`config.mk`:
```
export PLATFORM = asap7
export DESIGN_NAME = upsample_mc
export DESIGN_NICKNAME = d
export VERILOG_FILES = /design/src/rtl/upsample_mc.sv
export SDC_FILE = /design/constraint.sdc
export NUM_CORES = 1
export LEC_CHECK = 0
export ABC_AREA = 1
export BUFFER_PORTS_ARGS = -buffer_cell BUFx2_ASAP7_75t_R
export CAP_MARGIN = 20
export CORE_MARGIN = 1
export CORE_UTILIZATION = 57
export CORNER = BC
export CTS_CLUSTER_DIAMETER = 15
export DETAILED_ROUTE_END_ITERATION = 8
export PLACE_DENSITY = 0.84
export RECOVER_POWER = 50
export SYNTH_ARGS = -nofsm -noshare
export SYNTH_HDL_FRONTEND = slang
export SYNTH_SLANG_ARGS = --single-unit
```
`constraint.sdc`:
```
# times in ps, capacitances in fF
create_clock -name i_clk -period 544 [get_ports i_clk]
set_input_delay 81.6 -clock i_clk [delete_from_list [all_inputs] [get_ports i_clk]]
set_output_delay 81.6 -clock i_clk [all_outputs]
set_load 0.5 [all_outputs]
```
`src/rtl/upsample_mc.sv`:
```
// upsample_mc
// Multi-channel interpolate-by-L front end for the CIC interpolator chain.
// Runs at the high rate under i_ena. Once per frame of L enabled cycles, at
// the selected phase slot, one sample per channel is taken from i_data. Every
// other slot is zero-stuffed, or held when zero-order hold is built in.
// L and phase are shadowed and only change at a frame wrap.
//
// Build option: define UPSAMPLE_MC_ZOH_EN to add zero-order hold (i_mode=1).
// Without it i_mode is ignored and only zero-stuffing exists.
module upsample_mc #(
  parameter int  gp_data_width  = 8,
  parameter int  gp_nr_channels = 2,
  parameter int  gp_max_factor  = 16,
  localparam int c_cnt_width    = $clog2(gp_max_factor),
  localparam int c_bus_width    = gp_nr_channels * gp_data_width
) (
  input  logic                   i_clk,
  input  logic                   i_rst_an,
  input  logic                   i_ena,
  input  logic [c_cnt_width:0]   i_factor,
  input  logic [c_cnt_width-1:0] i_phase,
  input  logic                   i_mode,
  input  logic                   i_valid,
  input  logic [c_bus_width-1:0] i_data,
  output logic                   o_ready,
  output logic [c_bus_width-1:0] o_data,
  output logic                   o_valid,
  output logic                   o_frame,
  output logic                   o_shift_done,
  output logic                   o_underrun
);

  localparam logic [c_cnt_width:0]   c_max_fac = (c_cnt_width+1)'(gp_max_factor);
  localparam logic [c_cnt_width:0]   c_fac_one = (c_cnt_width+1)'(1);
  localparam logic [c_cnt_width-1:0] c_cnt_one = c_cnt_width'(1);

  // Illegal factors: 0 runs as pass-through, anything too large saturates.
  function automatic logic [c_cnt_width:0] clamp_factor(input logic [c_cnt_width:0] fac);
    logic [c_cnt_width:0] res;
    res = fac;
    if (fac == '0) begin
      res = c_fac_one;
    end else if (fac > c_max_fac) begin
      res = c_max_fac;
    end
    return res;
  endfunction

  // A phase outside the frame is pulled back to the last slot of the frame.
  function automatic logic [c_cnt_width-1:0] clamp_phase(input logic [c_cnt_width-1:0] ph,
                                                         input logic [c_cnt_width:0]   fac);
    logic [c_cnt_width-1:0] res;
    res = ph;
    if ({1'b0, ph} >= fac) begin
      res = c_cnt_width'(fac - c_fac_one);
    end
    return res;
  endfunction

  logic [c_cnt_width-1:0] cnt_reg, cnt_next;
  logic [c_cnt_width:0]   fac_reg, fac_next;
  logic [c_cnt_width-1:0] ph_reg, ph_next;
  logic [c_bus_width-1:0] data_reg, data_next;
  logic                   valid_reg, valid_next;
  logic                   frame_reg, frame_next;
  logic                   done_reg, done_next;
  logic                   underrun_reg, underrun_next;
  logic                   loaded_reg, loaded_next;

  logic [c_cnt_width:0]   fac_new;
  logic [c_cnt_width-1:0] ph_new;
  logic                   load_slot;
  logic                   wrap;
  logic                   take;

  // Shadow candidates, sampled at reset and at every frame wrap.
  assign fac_new   = clamp_factor(i_factor);
  assign ph_new    = clamp_phase(i_phase, fac_new);

  assign load_slot = (cnt_reg == ph_reg);
  assign wrap      = ({1'b0, cnt_reg} == (fac_reg - c_fac_one));
  assign take      = i_ena & load_slot & i_valid;

  assign o_ready      = i_ena & load_slot;
  assign o_data       = data_reg;
  assign o_valid      = valid_reg;
  assign o_frame      = frame_reg;
  assign o_shift_done = done_reg;
  assign o_underrun   = underrun_reg;

`ifdef UPSAMPLE_MC_ZOH_EN
  logic [c_bus_width-1:0] hold_reg, hold_next;
  logic                   hold_mode;
  assign hold_mode = i_mode;
`else
  logic mode_unused;
  assign mode_unused = i_mode;
`endif

  // Per-channel output datapath; all channels follow the shared slot counter.
  genvar gi;
  generate
    for (gi = 0; gi < gp_nr_channels; gi++) begin : g_ch
      logic [gp_data_width-1:0] in_ch;
      logic [gp_data_width-1:0] cur_ch;
      logic [gp_data_width-1:0] fill_ch;

      assign in_ch  = i_data[gi*gp_data_width +: gp_data_width];
      assign cur_ch = data_reg[gi*gp_data_width +: gp_data_width];

`ifdef UPSAMPLE_MC_ZOH_EN
      // Non-load slots (including underrun slots) repeat the last taken sample in hold mode.
      assign fill_ch = hold_mode ? hold_reg[gi*gp_data_width +: gp_data_width] : '0;
      assign hold_next[gi*gp_data_width +: gp_data_width] =
        take ? in_ch : hold_reg[gi*gp_data_width +: gp_data_width];
`else
      assign fill_ch = '0;
`endif

      assign data_next[gi*gp_data_width +: gp_data_width] =
        !i_ena ? cur_ch : (take ? in_ch : fill_ch);
    end
  endgenerate

  // Slot counter, shadow reload and status flag next-state.
  always_comb begin
    cnt_next      = cnt_reg;
    fac_next      = fac_reg;
    ph_next       = ph_reg;
    loaded_next   = loaded_reg;
    done_next     = done_reg;
    underrun_next = underrun_reg;
    valid_next    = i_ena;
    frame_next    = i_ena & (cnt_reg == '0);
    if (i_ena) begin
      if (wrap) begin
        cnt_next = '0;
        fac_next = fac_new;
        ph_next  = ph_new;
      end else begin
        cnt_next = cnt_reg + c_cnt_one;
      end
      if (load_slot) begin
        loaded_next = 1'b1;
        if (!i_valid) begin
          underrun_next = 1'b1;
        end
      end
      // A frame counts as emitted once it has passed its load slot.
      if (wrap && (loaded_reg || load_slot)) begin
        done_next = 1'b1;
      end
    end
  end

  // State registers; reset captures the requested L and phase directly.
  always_ff @(posedge i_clk) begin
    if (!i_rst_an) begin
      cnt_reg      <= '0;
      fac_reg      <= fac_new;
      ph_reg       <= ph_new;
      data_reg     <= '0;
      valid_reg    <= 1'b0;
      frame_reg    <= 1'b0;
      done_reg     <= 1'b0;
      underrun_reg <= 1'b0;
      loaded_reg   <= 1'b0;
    end else begin
      cnt_reg      <= cnt_next;
      fac_reg      <= fac_next;
      ph_reg       <= ph_next;
      data_reg     <= data_next;
      valid_reg    <= valid_next;
      frame_reg    <= frame_next;
      done_reg     <= done_next;
      underrun_reg <= underrun_next;
      loaded_reg   <= loaded_next;
    end
  end

`ifdef UPSAMPLE_MC_ZOH_EN
  // Last accepted sample, used as the fill value in hold mode.
  always_ff @(posedge i_clk) begin
    if (!i_rst_an) begin
      hold_reg <= '0;
    end else begin
      hold_reg <= hold_next;
    end
  end
`endif

endmodule

```
== Word-level counts from Yosys, hierarchy flattened ==
Index checks and enable logic that the tools add are counted.

* Add/subtract/negate cells: 3
* Order comparisons: 2
* Equal/unequal tests: 4
* Mux-type cells: 12
* Bitwise gates (word level): 4
* Reduce and logical (&&, ||, !) cells: 8

{| class="wikitable"
|+ Operators by type and width
! operator !! count
|-
| $mux 5 || 5
|-
| $mux 4 || 5
|-
| $mux 8 || 2
|-
| $reduce_and 2->1 || 3
|-
| $eq 4x5->1 || 1
|-
| $ge 4x5->1 || 1
|-
| $gt 5x5->1 const B || 1
|-
| $logic_not 5->1 || 1
|-
| $sub 5x1->5 const B || 1
|-
| $add 4x1->4 const B || 1
|-
| $eq 4x4->1 || 1
|-
| $logic_not 4->1 || 1
|-
| $ne 2x1->1 const B || 2
|-
| $sub 4x1->4 const B || 1
|-
| $and 1x1->1 || 3
|-
| $reduce_and 3->1 || 1
|-
| $logic_and 1x1->1 || 1
|-
| $logic_or 1x1->1 || 1
|-
| $not 1->1 || 1
|}

* Flip-flop bits (word level): 34
* Bits of input ports: 30
* Output and inout port bits: 21

== Depth between registers and ports, before layout ==
* Depth in word-level cells: 8
* Mapped depth: 10
* Mapped depth without buffers: 10

== Least setup slack after synthesis ==
OpenSTA, ideal clock, no wires.

* Path kind: register -> output
* Start point: register cnt_reg[2]
* End point: output o_ready
* Data arrival time: 150.9 ps
* Data required time: 462.4 ps
* Path slack: 311.5 ps
* Cell stages (with the launch flop): 6
* Buffers on the path: 1
* Cell sequence: DFFHQNx1 -> XNOR2x2 -> AND2x2 -> NAND2x1 -> NOR2x1 -> BUFx3

* Cells in the longest elaborated chain, start to end: 2

{| class="wikitable"
|+ RTL lines
! item !! line !! text
|-
| start: declaration || 60 || <nowiki>logic [c_cnt_width-1:0] cnt_reg, cnt_next;</nowiki>
|-
| start signal: assignment || 169 || <nowiki>cnt_reg <= cnt_next;</nowiki>
|-
| $eq 4x4->1 || 80 || <nowiki>assign load_slot = (cnt_reg == ph_reg);</nowiki>
|-
| $and 1x1->1 || 84 || <nowiki>assign o_ready = i_ena & load_slot;</nowiki>
|-
| end: declaration || 25 || <nowiki>output logic o_ready,</nowiki>
|}

Every way passes these cells.

== Worst setup path after layout ==
* Start point: input i_ena
* End point: output o_ready

* Cells in the longest elaborated chain, start to end: 1

{| class="wikitable"
|+ RTL lines
! item !! line !! text
|-
| start: declaration || 19 || <nowiki>input logic i_ena,</nowiki>
|-
| $and 1x1->1 || 84 ||
|}

Every way passes these cells.

==> out/metrics.yaml <==
synth:
  synth_comb_area_leader: "simple AND/OR/NAND/NOR gates"
  synthTopCellsByArea: "DFFHQNx1 33%, NOR2x1 12%, NAND2x1 7.8%"
  synthAdderAreaFrac: 0
  synth.avg_cell_area_um2: 0.1168
  synth_compound_area_frac: 0.1900
  synth_xor_area_frac: 0.06509
  synth_top_area_cell: "DFFHQNx1"
  ys_types: 25
  synth-seq-cells: 34
  postSynthCellCount: 259
  synthSimpleGateAreaFrac: 0.3197
  synth_top_area_frac: 0.3279
  ys_async_sr_fraction: 0
  yosysSeqAreaShare: 0.3279
  synth_fp_nets: 289
  ys.flop_type: "DFFHQNx1"
  synth_area_um2: 30.24
  synth.yosys.warnings: 1
worst_setup_path:
  cp_max_fo: 20
  path_buf_inv: 3
  cp-start-kind: "primary input"
  critPathArrivalTime_ps: 230
  cp.required_ps: 462
  cpMostUsedCell: "BUFx2"
  critPathKind: "primary input to primary output"
  critPathTopFamily: "buffers and inverters"
  r2r_slack_ps: 276
  cpMaxStageDelayCell: "NOR2x1"
  cp_slowest_stage_delay_ps: 48
  crit_path_end_kind: "primary output"
  crit_chain: "BUFx2 -> INVx1 -> NOR2x1 -> BUFx2"
layout:
  final_util: 0.6903
  area_delta_synth_final_pct: 15.96
  largest_reg_flops: 16
  fillCellCount: 308
  stdcell_count: 358
  nNetsFinal: 336
  diodes: 0
  drive_gt1_frac: 0.3137
routing:
  wirelength_um: 461
  vias: 2019
  firstDrtPassIters: 3
  post_drt_via_cell_ratio: 5.640
  drc: 0
  drtAntennaViolNets: 0
  wl_per_cell_um: 1.288
  drtIter0Drc: 12
sta:
  finClkSkew_ps: 3.108
  drv_slew: 0
  hold_violations: 0
  slew_headroom: 0.4228
  fmax_mhz: 3211
  post-route-period-util: 0.5725
  setup_viol: 0
  tightest_slew_ps: 184.7
  setup_tns_ps: 0
  fin_crit_ps: 311.5
  worst_slack_ps: 232.5
  rsz0062_at_grt: "false"
floorplan:
  fp.dieW_um: 9.283
  die_area_um2: 86.17
  rows: 26
  die_h_um: 9.283
  coreArea_um2: 50.80
  io_pins: 51
  start_util: 0.5953
clocking:
  cts_setup_buffers: 0
  cts_inserted_buffers: 5
  cts_buffer_depth: 2
  cts.htree.levels: 2
  cts_tree: "built"
  clk_latency_ps: 37
  clock_sinks: 34
  cts_root_buf: "BUFx2"
  cts_hold_buf: 0
  cts_resized: 0
  clkTransAtPathRegs_ps: 23
global_route:
  grt_max_degree: 22
  grt_pass1_vias: 1993
  grt_use_total: 0.06862
  grt_overflow: 0
  grt_pass1_wl_um: 783
placed_design:
  port-buffer-count: 49
  routabilityCongestion: 0.5003
  dp_cells: 351
  place_hpwl_um: 378.4
  preCtsSetupSlack_ps: 227.7
min_path:
  hold_class: "flip-flop to flip-flop"
power_and_ir_drop:
  pwr_density_cell_mw_per_mm2: 6312
  peakVddDrop_uv: 1409
  p_leak_nw: 20.99
  power_w: 0.0002213
job:
  cap_violations: 0
run_status:
  status: "finished clean"
==> worst paths after layout <==
| kind | start | end | depth (start not counted) |
|---|---|---|---|
| worst min-delay path | fac_reg[3]$_DFFE_PP_ | fac_reg[3]$_DFFE_PP_ | 1 |
| worst max-delay path | i_ena | o_ready | 4 |
| worst min register to register | fac_reg[3]$_DFFE_PP_ | fac_reg[3]$_DFFE_PP_ | 1 |
| worst max register to register | fac_reg[1]$_DFFE_PP_ | cnt_reg[2]$_SDFFE_PN0P_ | 9 |
==> synthesized netlist by cell type (3+ instances only) <==
master	n
AND2x2	6
AND3x1	17
AOI21x1	15
BUFx2	6
DFFHQNx1	34
INVx1	47
NAND2x1	27
NAND2x2	3
NOR2x1	42
NOR2x2	3
OA21x2	18
OAI21x1	17
XNOR2x2	6
XOR2x2	3
==> per-stage QoR <==
step / cell area (µm²) / hold slack (ps)
global placement: 34.51 / 35.04
CTS: 35.06 / 35.88
detailed placement: 34.51 / 35.28
global route: 35.06 / 37.74
floorplan: 30.24 / 34.10
finish: 35.06 / 35.64
==> logic make-up after synthesis <==
| kind of cell | Yosys count |
|---|---|
| compound gates | 52 |
| xor+xnor | 12 |
| buf+inv | 57 |
| flops | 34 |
| simple gates | 104 |
==> layout by cell type (no fill, tap or decap), types with 3 or more instances in the layout <==
cell,netlist,layout
DFFHQNx1,34,34
OA21x2,18,18
XOR2x2,3,3
NOR2x2,3,3
OAI21x1,17,17
NAND2x2,3,3
BUFx2,6,54
NAND2x1,27,27
INVx1,47,47
AND2x2,6,6
AND3x1,17,17
NOR2x1,42,42
AOI21x1,15,15
XNOR2x2,6,6
==> power breakdown <==
group / internal [W] / switching (W)
clock: 0.0000178 / 0.0000314
combinational: 0.0000291 / 0.0000340
sequential: 0.000102 / 0.00000652
total: 0.000149 / 0.0000719
==> area by class of cell <==
class / instances / area, µm² / share of cell area
clock inverters: 1 / 0.07290 / 0.002079
repair buffers: 49 / 3.572 / 0.1019
multi-input cells: 168 / 17.38 / 0.4956
well taps: 52 / 1.516 / 0.04324
clock buffers: 6 / 0.4811 / 0.01372
inverters: 48 / 2.129 / 0.06071
flip-flops and latches: 34 / 9.914 / 0.2827
==> metal layers <==
layer  vias up  share of wire  GRT usage  wire length (µm)
M7           -              0          0                 0
M6           0              0          0                 0
M5           0          0.080    0.04093                37
M4          40          0.048    0.02077                22
M3          85           0.48     0.1317               220
M2        1008           0.39     0.1429               181
M1         886              -          -                 -
Note: power is estimated with default switching activity, not from simulation.
